**config.mk**
```make
export PLATFORM = asap7
export DESIGN_NAME = xorpuf_eval_ctrl
export DESIGN_NICKNAME = d
export VERILOG_FILES = /design/src/rtl/xorpuf_pkg.sv /design/src/rtl/xorpuf_vote_acc.sv /design/src/rtl/xorpuf_eval_ctrl.sv
export SDC_FILE = /design/constraint.sdc
export NUM_CORES = 1
export LEC_CHECK = 0
export ABC_CLOCK_PERIOD_IN_PS = 890
export BUFFER_PORTS_ARGS = -buffer_cell BUFx2_ASAP7_75t_R
export CELL_PAD_IN_SITES_DETAIL_PLACEMENT = 1
export CELL_PAD_IN_SITES_GLOBAL_PLACEMENT = 2
export CORE_MARGIN = 1
export CORE_UTILIZATION = 35
export CORNER = WC
export CTS_CLUSTER_DIAMETER = 5
export CTS_CLUSTER_SIZE = 12
export DETAILED_ROUTE_END_ITERATION = 8
export GPL_ROUTABILITY_DRIVEN = 0
export PLACE_DENSITY_LB_ADDON = 0.08
export REMOVE_ABC_BUFFERS = 1
export SYNTH_ARGS = -nofsm -noshare
export SYNTH_HDL_FRONTEND = slang
export SYNTH_SLANG_ARGS = --single-unit
```
**constraint.sdc**
```tcl
# times in ps, capacitances in fF
create_clock -name clk -period 890 [get_ports clk]
set_input_delay 44.5 -clock clk [delete_from_list [all_inputs] [get_ports clk]]
set_output_delay 44.5 -clock clk [all_outputs]
set_load 5 [all_outputs]
```
**src/rtl/xorpuf_pkg.sv**
```systemverilog
// ---------------------------------------------------------------------------
// xorpuf_pkg
// Shared definitions for the XOR-arbiter PUF evaluation controller:
//   - controller state enum
//   - settle counter width (SETTLE_W)
//   - default parameter constants
//   - helper returning how many evaluations one request needs
// Optional feature macro used by the users of this package:
//   XORPUF_MAJORITY_VOTE_EN - repeat each evaluation REPEAT times and vote.
// ---------------------------------------------------------------------------
package xorpuf_pkg;

  localparam int SETTLE_W   = 8;

  localparam int DEF_K      = 10;
  localparam int DEF_N      = 64;
  localparam int DEF_SETTLE = 4;
  localparam int DEF_REPEAT = 5;

  typedef enum logic [1:0] {
    ST_IDLE   = 2'd0,
    ST_LAUNCH = 2'd1,
    ST_SETTLE = 2'd2,
    ST_DONE   = 2'd3
  } eval_state_e;

  // With voting every request is evaluated repeat_n times, otherwise once.
  function automatic int evals_per_request(input int repeat_n, input bit vote_en);
    return vote_en ? repeat_n : 1;
  endfunction

endpackage

```
**src/rtl/xorpuf_vote_acc.sv**
```systemverilog
// ---------------------------------------------------------------------------
// xorpuf_vote_acc
// One ones-counter per response bit for majority voting across repeated
// evaluations of the same challenge.
// Ports:
//   clk, rst_n   - clock, asynchronous active-low reset
//   clear        - zero all counters (start of a new request)
//   inc          - add the current sample bits into the counters
//   bits[M]      - sampled response bits
//   result[M]    - majority decision per bit: 1 iff count*2 > REPEAT
// ---------------------------------------------------------------------------
module xorpuf_vote_acc #(
  parameter int M      = 9,
  parameter int CNT_W  = 3,
  parameter int REPEAT = 5
) (
  input  logic         clk,
  input  logic         rst_n,
  input  logic         clear,
  input  logic         inc,
  input  logic [M-1:0] bits,
  output logic [M-1:0] result
);

  localparam logic [CNT_W:0] THRESH = (CNT_W+1)'(REPEAT);

  logic [CNT_W-1:0] cnt [M];

  // Counters are sized to hold REPEAT, so they never wrap within a request;
  // clear wins over inc because a new request restarts the vote.
  always_ff @(posedge clk or negedge rst_n) begin
    if (!rst_n) begin
      for (int i = 0; i < M; i++) cnt[i] <= '0;
    end else if (clear) begin
      for (int i = 0; i < M; i++) cnt[i] <= '0;
    end else if (inc) begin
      for (int i = 0; i < M; i++) cnt[i] <= cnt[i] + CNT_W'(bits[i]);
    end
  end

  // Doubling the count avoids a division and keeps odd REPEAT exact.
  always_comb begin
    result = '0;
    for (int i = 0; i < M; i++) result[i] = ({cnt[i], 1'b0} > THRESH);
  end

endmodule

```
**src/rtl/xorpuf_eval_ctrl.sv**
```systemverilog
// ---------------------------------------------------------------------------
// xorpuf_eval_ctrl
// Sequences evaluations of a K-chain XOR arbiter PUF: accepts a challenge,
// drives it to the chains, pulses launch, waits SETTLE cycles, samples the
// XOR network and returns the response (optionally majority-voted).
// Optional feature macro: XORPUF_MAJORITY_VOTE_EN
//   defined   - each request is evaluated REPEAT times, bits majority-voted
//   undefined - single evaluation, response is the one sample
// Ports:
//   clk, rst_n            - clock, asynchronous active-low reset
//   req_valid/req_ready   - challenge request handshake
//   req_chal[N]           - challenge to evaluate
//   puf_chal[N]           - challenge held on all chains until next accept
//   puf_launch            - one-cycle launch pulse
//   puf_resp[M]           - XOR output network result
//   out_valid/out_ready   - response handshake
//   out_resp[M]           - final response, zero outside DONE
//   busy                  - controller not idle
// ---------------------------------------------------------------------------
module xorpuf_eval_ctrl
  import xorpuf_pkg::*;
#(
  parameter int K      = DEF_K,
  parameter int M      = K - 1,
  parameter int N      = DEF_N,
  parameter int SETTLE = DEF_SETTLE,
  parameter int REPEAT = DEF_REPEAT
) (
  input  logic         clk,
  input  logic         rst_n,
  input  logic         req_valid,
  output logic         req_ready,
  input  logic [N-1:0] req_chal,
  output logic [N-1:0] puf_chal,
  output logic         puf_launch,
  input  logic [M-1:0] puf_resp,
  output logic         out_valid,
  input  logic         out_ready,
  output logic [M-1:0] out_resp,
  output logic         busy
);

`ifdef XORPUF_MAJORITY_VOTE_EN
  localparam bit VOTE_EN = 1'b1;
`else
  localparam bit VOTE_EN = 1'b0;
`endif

  localparam int                  EVALS       = evals_per_request(REPEAT, VOTE_EN);
  localparam int                  EVAL_W      = $clog2(REPEAT + 1);
  localparam logic [EVAL_W-1:0]   EVAL_LAST   = EVAL_W'(EVALS - 1);
  localparam logic [SETTLE_W-1:0] SETTLE_LAST = SETTLE_W'(SETTLE - 1);

  // Out-of-range parameters are caught at elaboration rather than producing
  // a controller whose counters could wrap.
  if (SETTLE < 1 || SETTLE > 255 || REPEAT < 1 || REPEAT > 15 ||
      (REPEAT % 2) == 0 || M < 1 || M > K || N < 1) begin : g_bad_param
    $error("xorpuf_eval_ctrl: illegal parameter combination");
  end

  eval_state_e         state;
  eval_state_e         state_nxt;
  logic [SETTLE_W-1:0] settle_cnt;
  logic [EVAL_W-1:0]   eval_cnt;
  logic                accept;
  logic                sample_now;
  logic                last_eval;
  logic [M-1:0]        resp_final;

  assign accept     = (state == ST_IDLE) && req_valid;
  assign sample_now = (state == ST_SETTLE) && (settle_cnt == SETTLE_LAST);
  assign last_eval  = (eval_cnt == EVAL_LAST);

  // State register; reset aborts any evaluation in flight.
  always_ff @(posedge clk or negedge rst_n) begin
    if (!rst_n) state <= ST_IDLE;
    else        state <= state_nxt;
  end

  // Next-state and Moore outputs. DONE does not accept a new request in the
  // same cycle as the response handshake.
  always_comb begin
    state_nxt  = state;
    req_ready  = 1'b0;
    puf_launch = 1'b0;
    out_valid  = 1'b0;
    busy       = 1'b1;
    unique case (state)
      ST_IDLE: begin
        req_ready = 1'b1;
        busy      = 1'b0;
        if (req_valid) state_nxt = ST_LAUNCH;
      end
      ST_LAUNCH: begin
        puf_launch = 1'b1;
        state_nxt  = ST_SETTLE;
      end
      ST_SETTLE: begin
        if (sample_now) state_nxt = last_eval ? ST_DONE : ST_LAUNCH;
      end
      ST_DONE: begin
        out_valid = 1'b1;
        if (out_ready) state_nxt = ST_IDLE;
      end
      default: state_nxt = ST_IDLE;
    endcase
  end

  // The challenge is captured once per request and held through every
  // repeated evaluation and beyond, until the next accept.
  always_ff @(posedge clk or negedge rst_n) begin
    if (!rst_n)      puf_chal <= '0;
    else if (accept) puf_chal <= req_chal;
  end

  // Settle counter restarts on each launch; the evaluation counter advances
  // once per sample and is cleared per request.
  always_ff @(posedge clk or negedge rst_n) begin
    if (!rst_n) begin
      settle_cnt <= '0;
      eval_cnt   <= '0;
    end else if (accept) begin
      settle_cnt <= '0;
      eval_cnt   <= '0;
    end else if (state == ST_LAUNCH) begin
      settle_cnt <= '0;
    end else if (sample_now) begin
      eval_cnt   <= eval_cnt + EVAL_W'(1);
    end else if (state == ST_SETTLE) begin
      settle_cnt <= settle_cnt + SETTLE_W'(1);
    end
  end

`ifdef XORPUF_MAJORITY_VOTE_EN
  xorpuf_vote_acc #(
    .M      (M),
    .CNT_W  (EVAL_W),
    .REPEAT (REPEAT)
  ) u_vote_acc (
    .clk    (clk),
    .rst_n  (rst_n),
    .clear  (accept),
    .inc    (sample_now),
    .bits   (puf_resp),
    .result (resp_final)
  );
`else
  logic [M-1:0] resp_q;

  // Single evaluation: keep the one sample taken at the end of settling.
  always_ff @(posedge clk or negedge rst_n) begin
    if (!rst_n)          resp_q <= '0;
    else if (accept)     resp_q <= '0;
    else if (sample_now) resp_q <= puf_resp;
  end

  assign resp_final = resp_q;
`endif

  // The response is only presented in DONE, where its source is frozen.
  assign out_resp = (state == ST_DONE) ? resp_final : '0;

endmodule
```
Word-level counts from Yosys, hierarchy flattened
Cells that the tools add are included.

cells by class
  $add $sub $neg = 2
  $mul = 0
  div/mod/pow operators = 0
  magnitude comparators = 0
  eq/ne operators = 9
  shifts and indexed selects = 0
  muxes and demuxes = 19
  bitwise gates (word level) = 0
  reductions and logical operators = 9

operator list
  kind                                           number
  two-way mux 8 bit                              4
  two-way mux 9 bit                              3
  two-way mux 3 bit                              3
  adder 8 x 1 -> 8 bit, second input constant    1
  == test 8 x 2 -> 1 bit, second input constant  1
  two-way mux 2 bit                              4
  != test 2 bit, second input constant           4
  case mux 2 bit (4 select lines)                1
  == test 2 bit, second input constant           2
  two-way mux 1 bit                              4
  AND reduction 2 bit                            2
  adder 3 x 1 -> 3 bit, second input constant    1
  logical NOT 3 bit                              1
  != test 3 x 2 -> 1 bit, second input constant  1
  AND reduction 3 bit                            1
  nonzero test 3 bit                             1
  == test 2 x 1 -> 1 bit, second input constant  1
  logical AND 1 bit                              2
  logical NOT 2 bit                              1
  nonzero test 2 bit                             1

storage, ports and cells
  register bits = 86
  bits in latches = 0
  memory bits (writable) = 0
  bits in read-only memories = 0
  input bits = 77
  output and inout port bits = 77
  word-level logic and storage cells = 44
  memories = 0

Longest topological paths before layout
Gate-level depths: netlist (run 1).

  depth after elaboration = 5
  depth in mapped cells = 7
  gate-level depth less buffers = 4

Worst setup path before layout (run 1)
No wires, ideal clock.

  path kind = register to register
  start point = register settle_cnt[0]
  end point = register settle_cnt[6]
  setup time = 33.0 ps
  arrival = 390.2 ps
  path slack = 466.8 ps
  cell stages (with the launch flop) = 6
  cell sequence = DFFASRHQNx1 > OR4x1 > OR5x1 > XOR2x2 > OA211x2 > BUFx3

on the way
  cells in the longest elaborated chain, start to end = 5
  elaborated cells on any way between the ends = 9
  those cells by class = add/sub: 1; eq/ne: 2; mux: 4; reduce/logical: 2

RTL lines
  element                 line                     source
  from (decl)             xorpuf_eval_ctrl.sv:63   logic [SETTLE_W-1:0] settle_cnt;
  from (signal assigned)  xorpuf_eval_ctrl.sv:130  settle_cnt <= settle_cnt + SETTLE_W'(1);
  adder 8 x 1 -> 8 bit    xorpuf_eval_ctrl.sv:130
  two-way mux 8 bit       xorpuf_eval_ctrl.sv:129  end else if (state == ST_SETTLE) begin
  two-way mux 8 bit       xorpuf_eval_ctrl.sv:127  end else if (sample_now) begin
  two-way mux 8 bit       xorpuf_eval_ctrl.sv:125  end else if (state == ST_LAUNCH) begin
  two-way mux 8 bit       xorpuf_eval_ctrl.sv:122  end else if (accept) begin

Several ways; a longest one is shown, not always the timed one. The select of a mux whose other input is x is not followed.
A chain may end at the register's enable or synchronous reset.

Final worst setup path (run 1)
  start point = register state[1]
  end point = register puf_chal[2]

on the way
  cells in the longest elaborated chain, start to end = 2

RTL lines
  element                 line                     source
  from (decl)             xorpuf_eval_ctrl.sv:61   eval_state_e state;
  from (signal assigned)  xorpuf_eval_ctrl.sv:77   else state <= state_nxt;
  logical NOT 2 bit       xorpuf_eval_ctrl.sv:70   assign accept = (state == ST_IDLE) && req_valid;
  logical AND 1 bit       xorpuf_eval_ctrl.sv:70
  to (signal assigned)    xorpuf_eval_ctrl.sv:113  else if (accept) puf_chal <= req_chal;
  to (decl)               xorpuf_eval_ctrl.sv:34   output logic [N-1:0] puf_chal,

Every way passes these cells.

==> results of run 1 <==
## through the flow
step | utilization, % | area (um^2)
floorplan | - | 59.21
global placement | 45.38 | 73.38
global route | 50.32 | 81.39
finish | 50.32 | 81.39
detailed placement | 45.38 | 73.38
CTS | 49.78 | 80.51
## area by class of cell
type                    count  area share [%]
flip-flops and latches     86           40.06
multi-input cells         209           23.86
repair buffers            238           21.39
tie cells                  86           4.622
inverters                  78           4.210
well taps                  94           3.368
clock buffers              15           2.401
clock inverters             1         0.08957
## state kept, by name, summed over array words and instances (netlist names)
signal and count:
settle_cnt 8, state 2, eval_cnt 3, resp_final 9, puf_chal 64
## power by group through the flow
stage                     combinational, W  clock (W)  sequential [W]
final                             0.000220  0.0000618        0.000148
after global routing              0.000231  0.0000657        0.000150
after CTS                         0.000222  0.0000629        0.000148
after detailed placement          0.000216          0        0.000151
after global placement            0.000215          0        0.000150
after floorplan                   0.000160          0        0.000148
## critical path, delay by kind of cell, from the launching register on
family                 cells  cell delay [ps]
AND/OR/NAND/NOR            2              218
buffers and inverters      1              116
AO/OA/AOI/OAI              1               25
flip-flops                 1              151
## cells in the mapped netlist
cell type,count,area share (%)
AO31x2,1,0.41
TIEHIx1,1,0.076
BUFx4f,3,0.61
OR2x2,2,0.31
XNOR2x2,1,0.28
OAI21x1,13,2.6
NAND3x1,1,0.28
NOR2x1,11,1.7
AND4x1,4,0.71
XOR2x2,1,0.28
OR3x1,4,0.61
BUFx3,4,0.61
DFFASRHQNx1,86,57
INVx2,1,0.10
AND5x1,1,0.20
NAND2x1,14,2.1
AO21x1,69,11
AND3x1,6,0.92
OR4x1,3,0.53
OR5x1,1,0.20
BUFx2,15,1.9
OA22x2,1,0.25
OA211x2,6,1.2
INVx1,77,5.9
AND2x2,70,11
## what timing repair did
item	in CTS	in global routing
setup buffers	0	0
hold endpoints to repair	118	12
hold buffers	70	12
## layer usage
metal  vias up  GRT usage, %
M1        1757             -
M5           0         3.670
M2        2447         17.21
M3         230         15.44
M6           0             0
M4          94         3.784
M7           -             0
## logic make-up (layout without fill, tap and decap cells)
logic type                count (synthesis)  count (layout)
DFF                                      86              86
buffers and inverters                   100             332
and+or+nand+nor                         117             117
xor gates and xnor gates                  2               2
AOI/OAI and AO/OA                        90              90
other                                     1              86
## worst min-delay path by stage
stage,startpoint,to,slack (ps),cells after the start
2_1_floorplan,rst_n,eval_cnt[0]$_DFFE_PN0P_,16,0
3_3_place_gp,puf_resp[3],resp_final[3]$_DFFE_PN0P_,83,3
5_1_grt,puf_resp[7],resp_final[7]$_DFFE_PN0P_,2,4
3_5_place_dp,puf_resp[8],resp_final[8]$_DFFE_PN0P_,83,3
4_1_cts,req_chal[62],puf_chal[62]$_DFFE_PN0P_,0.04,3
6_report,rst_n,puf_chal[35]$_DFFE_PN0P_,2,2
==> impl_metrics.ini, run 1 <==
[outcome]
status = finished, final reports clean

[job]
drv_cap = 0

[route]
drtIter0Drc = 77
drt_wl_total_um = 1404
vias = 4528
firstDrtPassIters = 3
ant_nets = 0
wl_m3_um = 656
top_layer = M5
drt-m2-wl_um = 536
m4_length_um = 126
remaining_drc_errors = 0
wire_per_inst_um = 1.740
avgViaCountPerCell = 5.611

[clocking]
cts_resized = 0
clockRootBuffer = BUFx4
cts_buffer_depth = 2
cts_sinks = 86
cts_tree = built
cts_inserted_buffers = 9
cts-htree-levels = 3
cts.clk_slew.worst_paths_ps = 40
clkLatencyLatePin_ps = 94

[die]
die_width_um = 14.79
die_h_um = 14.79
ios = 154
fp-row-count = 47
core_area_um2 = 161.7
dieArea_um2 = 218.8
initial_utilization_pct = 35.42

[layout]
area_growth_pct = 42.07
register_area_um2 = 32.60
antenna_cells = 0
multi_input_area_um2 = 19.42
fin_cells = 807
mostFrequentLayoutCell = BUFx2
fin_nets = 785
nFillCells = 1220
drive_above_1_share_pct = 47.27
layout_common_cells = 236 x BUFx2, 86 x DFFASRHQNx1, 86 x TIEHIx1

[yosys]
synthAdderAreaFrac_pct = 0
yosysSeqAreaShare_pct = 56.91
yosysWarnings = 1
syn-instance-count = 396
yosysUniqueCellTypes = 25
synth_area_per_cell_um2 = 0.1447
synth-simple-area-share_pct = 18.27
synth_comb_area_leader = simple AND/OR/NAND/NOR gates
synth-xor-area-share_pct = 0.5599
synth-compound-area-share_pct = 15.07
netlist_area_um2 = 57.29
synth-seq-cells = 86

[worst_setup_path]
reg2reg_slack_ps = 327
worstSetupEndpointType = register
critical_path_class = reg -> reg
cp-endpoint = puf_chal[2]$_DFFE_PN0P_
cp_cell_sequence = AND3x1, BUFx3, AND2x2, AO21x1
cp.arrival_ps = 627
r2r_start = state[1]$_DFFE_PN0P_
r2r_cells = 4
crit_fanout = 41
crit_required_ps = 954
cpMaxStageDelayCell = AND3x1
worstReg2RegEnd = puf_chal[2]$_DFFE_PN0P_
cpPeakStageDelay_ps = 162
critPathLaunchType = register
crit_start = state[1]$_DFFE_PN0P_

[sta]
worst_slack_ps = 327.2
final_hold_viol_count = 0
fin_crit_sh_pct = 63.23
period_minus_slack_ps = 562.8
tightest_slew_ps = 286.5
final_max_slew_viol_count = 0
hold_ws_ps = 1.971
fin_tns_setup_ps = 0
slew_headroom_pct = 10.48
rsz0062_at_grt = no
setup_viol_count_final = 0
fmax_ghz = 1.777
skew_ps = 6.827

[global_routing]
grt_usage_pct = 8.121
grt_pass1_wl_um = 2236
grt_pass1_vias = 4660
grt_max_degree = 68
grt_overflow = 0

[pwr]
max-vdd-ir-drop_v = 0.001122
p_leak_nw = 835.9
p_per_area_nw_per_um2 = 5282
power_w = 0.0004299
switching_share_pct = 42.08
comb_power_share_pct = 51.2
switching_power_w = 0.0001809
pwr-share-seq_pct = 34.5
clockPowerShare_pct = 14.4
p_int_w = 0.0002481

[placement]
port_buffers = 153
place_ws_ps = 333.7
dp.cells = 709
hpwl_um = 968.4

[worst_hold_path]
hp-class = in -> async
Power figures use the tool's default switching activity.
==> run 2: changes to the inputs <==
Settings changed: ABC_CLOCK_PERIOD_IN_PS 890 to 560, CORE_UTILIZATION 35 to 33.
Clock period 890 ps to 560 ps, I/O delays scaled along.
==> run 2 against run 1 <==
Critical path depth increased by 1; via count rose by 0.40%; register-to-register slack worse by 210 ps; non-clock buffer count increased by 10; routed wire length is 0.85% lower; sequential power grew 57%; final cell count is 1.4% higher; combinational power grew 60%; critical path type unchanged; highest routed layer unchanged; clock-buffer cell count down 1; largest power group unchanged.
==> impl_metrics.ini, run 2 (synthesis gave the netlist of run 1 again) <==
[outcome]
status = finished, final reports clean

[worst_setup_path]
crit_start = settle_cnt[0]$_DFFE_PN0P_
critical_path_class = reg -> reg
cpPeakStageDelay_ps = 131
cp.arrival_ps = 499
r2r_start = settle_cnt[0]$_DFFE_PN0P_
cp_cell_sequence = NOR2x1, AND5x1, BUFx2, NAND2x1, OAI21x1
crit_fanout = 10
cpMaxStageDelayCell = AND5x1
critPathLaunchType = register
worstSetupEndpointType = register
crit_required_ps = 621

[placement]
port_buffers = 153
dp.cells = 714
place_ws_ps = 122.5
place_area_um2 = 73.77
hpwl_um = 998.3

[clocking]
cts_tree = built
cts_post_setup_buffers_inserted = 0
clkLatencyLatePin_ps = 91
clockRootBuffer = BUFx4
cts_hold_buf = 89
cts-htree-levels = 3
cts_buffer_depth = 2
cts.clk_slew.worst_paths_ps = 37
cts_sinks = 86
cts_inserted_buffers = 9

[sta]
slew_headroom_pct = 43.53
setup_viol_count_final = 0
final_hold_viol_count = 0
fin_tns_setup_ps = 0
rsz0062_at_grt = no
fmax_ghz = 2.282
period_minus_slack_ps = 438.3
fin_crit_sh_pct = 78.27
final_max_slew_viol_count = 0
skew_ps = 5.178
worst_slack_ps = 121.7
tightest_slew_ps = 180.7

[die]
die_width_um = 15.18
fp-row-count = 48
die_h_um = 15.18
core_area_um2 = 170.1
dieArea_um2 = 230.3
initial_utilization_pct = 33.68
ios = 154

[route]
remaining_drc_errors = 0
drtIter0Drc = 92
firstDrtPassIters = 3
wire_per_inst_um = 1.702
avgViaCountPerCell = 5.557
drt_wl_total_um = 1392
vias = 4546
ant_nets = 0

[global_routing]
use_m4_pct = 3.467
grt_pass1_wl_um = 2241
m2_usage_pct = 15.57
grt_overflow = 0
grt_usage_pct = 7.657
grt.busiest_layer = M2
grt_pass1_vias = 4752
grt_use_m3_pct = 15.24
grt_max_degree = 65

[layout]
top_register = puf_chal
area_growth_pct = 42.78
fin_cells = 818
mostFrequentLayoutCell = BUFx2
drive_above_1_share_pct = 47.92
antenna_cells = 0
finish.utilization_pct = 48.10
fin_area_um2 = 81.79
largest_reg_flops = 64
fin_nets = 795
layout_common_cells = 246 x BUFx2, 86 x DFFASRHQNx1, 86 x TIEHIx1
nFillCells = 1222

[job]
drv_cap = 0

[pwr]
max-vdd-ir-drop_v = 0.001474
p_per_area_nw_per_um2 = 8114
p_leak_nw = 839.2

[worst_hold_path]
hp-class = in -> reg
min-delay-start = req_chal[28]
## run 2: changes by cell type in the layout (fill, tap and decap cells not counted)
cell,previous run,this run
BUFx10,3,0
BUFx6f,0,1
BUFx3,2,1
BUFx8,2,1
BUFx2,236,246
BUFx5,0,3
## run 2: per-stage QoR
step / total power, W / hold slack (ps)
floorplan: 0.0004890 / -0.2478
global placement: 0.0005829 / 66.77
detailed placement: 0.0005850 / 66.96
CTS: 0.0006707 / 5.749
global route: 0.0006919 / 2.227
finish: 0.0006637 / 10.07
## run 2: worst max-delay path: cells and delay by family (launching register included)
family | cells | cell delay (ps)
buf+inv | 1 | 64
simple gates | 3 | 203
flops | 1 | 126
compound gates | 1 | 13
## run 2: area by class of cell
cell class	instances	area, um^2	share of cell area, %
Clock buffer	14	1.385	1.693
Clock inverter	1	0.07290	0.08913
Inverter	78	3.426	4.189
Multi-Input combinational cell	209	19.42	23.74
Sequential cell	86	32.60	39.86
Tap cell	96	2.799	3.422
Tie cell	86	3.762	4.599
Timing Repair Buffer	248	18.33	22.41
## run 2: path summary, 6_finish.rpt
check	depth (start not counted)	slack, ps	to
min in group asynchronous	4	10	settle_cnt[4]$_DFFE_PN0P_
worst min register to register	1	84	resp_final[7]$_DFFE_PN0P_
worst max-delay path	5	122	resp_final[8]$_DFFE_PN0P_
worst min-delay path	4	10	puf_chal[28]$_DFFE_PN0P_
max in group asynchronous	5	430	puf_chal[9]$_DFFE_PN0P_
worst max register to register	5	122	resp_final[8]$_DFFE_PN0P_
## run 2: power breakdown
group	switching (W)	total [W]	internal, W
clock	0.0000440	0.0000773	0.0000333
combinational	0.000217	0.000353	0.000135
sequential	0.0000237	0.000233	0.000209
## run 2: layer usage
layer / up-vias / share of wire [%] / wire length, um
M1: 1776 / - / -
M2: 2450 / 38 / 522
M3: 226 / 48 / 669
M4: 94 / 9.1 / 126
M5: 0 / 5.3 / 74
M6: 0 / 0 / 0
M7: - / 0 / 0
==> run 3: changes to the inputs <==
Settings changed: ABC_CLOCK_PERIOD_IN_PS 560 to 397, CORE_UTILIZATION 33 to 29.
Clock period 560 ps to 397 ps, I/O delays scaled along.
==> run 3 against run 2 <==
Clock power up 44%; via count grew 8.0%; design area grew 8.5%; sequential share of layout area is 3.1 points lower; power is 46% higher; routed wire length rose by 8.8%; final cell count up 11%; maximum frequency rose by 13%; sequential cell count unchanged; critical path depth is 1 higher; critical path type unchanged.
==> impl_metrics.ini, run 3 (synthesis gave the netlist of run 1 again) <==
[sta]
slew_headroom_pct = 62.75
final_hold_viol_count = 0
final_max_slew_viol_count = 0
fin_crit_sh_pct = 97.79
fmax_ghz = 2.576
worst_slack_ps = 8.783
period_minus_slack_ps = 388.2
rsz0062_at_grt = yes
setup_viol_count_final = 0
skew_ps = 5.870
tightest_slew_ps = 119.2

[pwr]
max-vdd-ir-drop_v = 0.002122
p_per_area_nw_per_um2 = 10940
p_leak_nw = 953.1
power_w = 0.0009715

[global_routing]
grt_pass1_wl_um = 2492
grt_pass1_vias = 5224
grt_usage_pct = 7.411
grt_overflow = 0
grt_max_degree = 48

[route]
ant_nets = 0
wire_per_inst_um = 1.675
avgViaCountPerCell = 5.430
firstDrtPassIters = 3
remaining_drc_errors = 0
vias = 4909
drtIter0Drc = 43
drt_wl_total_um = 1514

[clocking]
cts_inserted_buffers = 9
cts.clk_slew.worst_paths_ps = 37
cts-htree-levels = 3
clkLatencyLatePin_ps = 93
cts_buffer_depth = 2
cts_tree = built
cts_sinks = 86
clockRootBuffer = BUFx4

[worst_setup_path]
cp_cell_sequence = BUFx6f, BUFx3, AND3x1, BUFx5, AND2x2, AO21x1
worstSetupEndpointType = register
critPathLaunchType = register
crit_required_ps = 462
cpMaxStageDelayCell = DFFASRHQNx1
critical_path_class = reg -> reg
cp.arrival_ps = 453
cpPeakStageDelay_ps = 91
crit_fanout = 36

[layout]
finish.utilization_pct = 46.10
antenna_cells = 0
drive_above_1_share_pct = 53.49
mostFrequentLayoutCell = BUFx2
layout_common_cells = 306 x BUFx2, 86 x DFFASRHQNx1, 86 x TIEHIx1
top_register = puf_chal
largest_reg_flops = 64
fin_nets = 877
area_growth_pct = 54.98

[job]
drv_cap = 0

[die]
fp-row-count = 51
die_h_um = 16.05
ios = 154
initial_utilization_pct = 29.74
core_area_um2 = 192.6
dieArea_um2 = 257.7
die_width_um = 16.05

[outcome]
status = finished, final reports clean

[placement]
port_buffers = 153
hpwl_um = 1036
place_ws_ps = 16.47

[worst_hold_path]
hp-class = in -> async
run 3: changes by cell type in the layout (fill, tap and decap cells not counted), moves of 2 or more:
| cell | change |
|---|---|
| BUFx6f | +4 |
| BUFx8 | +2 |
| BUFx3 | +13 |
| BUFx2 | +60 |
run 3: final cells by class:
class | instances | area, um^2
Fill cell | 1389 | 103.8
Sequential cell | 86 | 32.60
Timing Repair Buffer | 330 | 24.92
Multi-Input combinational cell | 209 | 19.65
Tie cell | 86 | 3.762
Inverter | 78 | 3.441
Tap cell | 102 | 2.974
Clock buffer | 12 | 1.341
Clock inverter | 1 | 0.08748
run 3: report_power, final:
part | internal [W] | switching [W]
registers | 0.000295 | 0.0000283
logic | 0.000214 | 0.000322
clock network | 0.0000481 | 0.0000631
total | 0.000558 | 0.000413
run 3: routing by layer:
layer | global-route usage [%] | routed length [um] | vias to the layer above
M1 | - | - | 1938
M6 | 0 | 0 | 0
M2 | 15.27 | 585 | 2649
M7 | 0 | 0 | -
M4 | 2.934 | 117 | 97
M5 | 3.594 | 97 | 0
M3 | 14.65 | 714 | 225
run 3: timing repair:
| item | 4_1_cts | 5_1_grt |
|---|---|---|
| setup buffers | 5 | 0 |
| endpoints found under the setup margin | 11 | 21 |
| hold buffers | 137 | 15 |
| cloned | 0 | 0 |
| endpoints found under the hold margin | 125 | 15 |
run 3: critical path: cells and delay by family, from the launching register on:
kind,cells,cell delay (ps)
AND/OR/NAND/NOR,2,98
flip-flops,1,91
buffers and inverters,3,130
AO/OA/AOI/OAI,1,24
run 3: path summary, 6_finish.rpt:
check / start / end / slack [ps] / cells after the start
worst max-delay path: state[1]$_DFFE_PN0P_ / puf_chal[62]$_DFFE_PN0P_ / 9 / 6
worst min register to register: resp_final[6]$_DFFE_PN0P_ / resp_final[6]$_DFFE_PN0P_ / 85 / 1
worst min-delay path: rst_n / puf_chal[33]$_DFFE_PN0P_ / 5 / 4
max in group asynchronous: rst_n / puf_chal[49]$_DFFE_PN0P_ / 328 / 4
min in group clk: puf_resp[4] / resp_final[4]$_DFFE_PN0P_ / 7 / 5
worst max register to register: state[1]$_DFFE_PN0P_ / puf_chal[62]$_DFFE_PN0P_ / 9 / 6
run 3: stage by stage:
stage / TNS (ps) / std cells / area (um^2) / hold WS, ps
final: 0 / 904 / 88.78 / 5.475
after global routing: -45.16 / 904 / 88.78 / 0.4424
after CTS: 0 / 889 / 87.22 / 0.1461
after detailed placement: 0 / 734 / 75.23 / 57.37
after global placement: 0 / 734 / 75.23 / 57.98
after floorplan: -16866 / 459 / 59.21 / -8.398
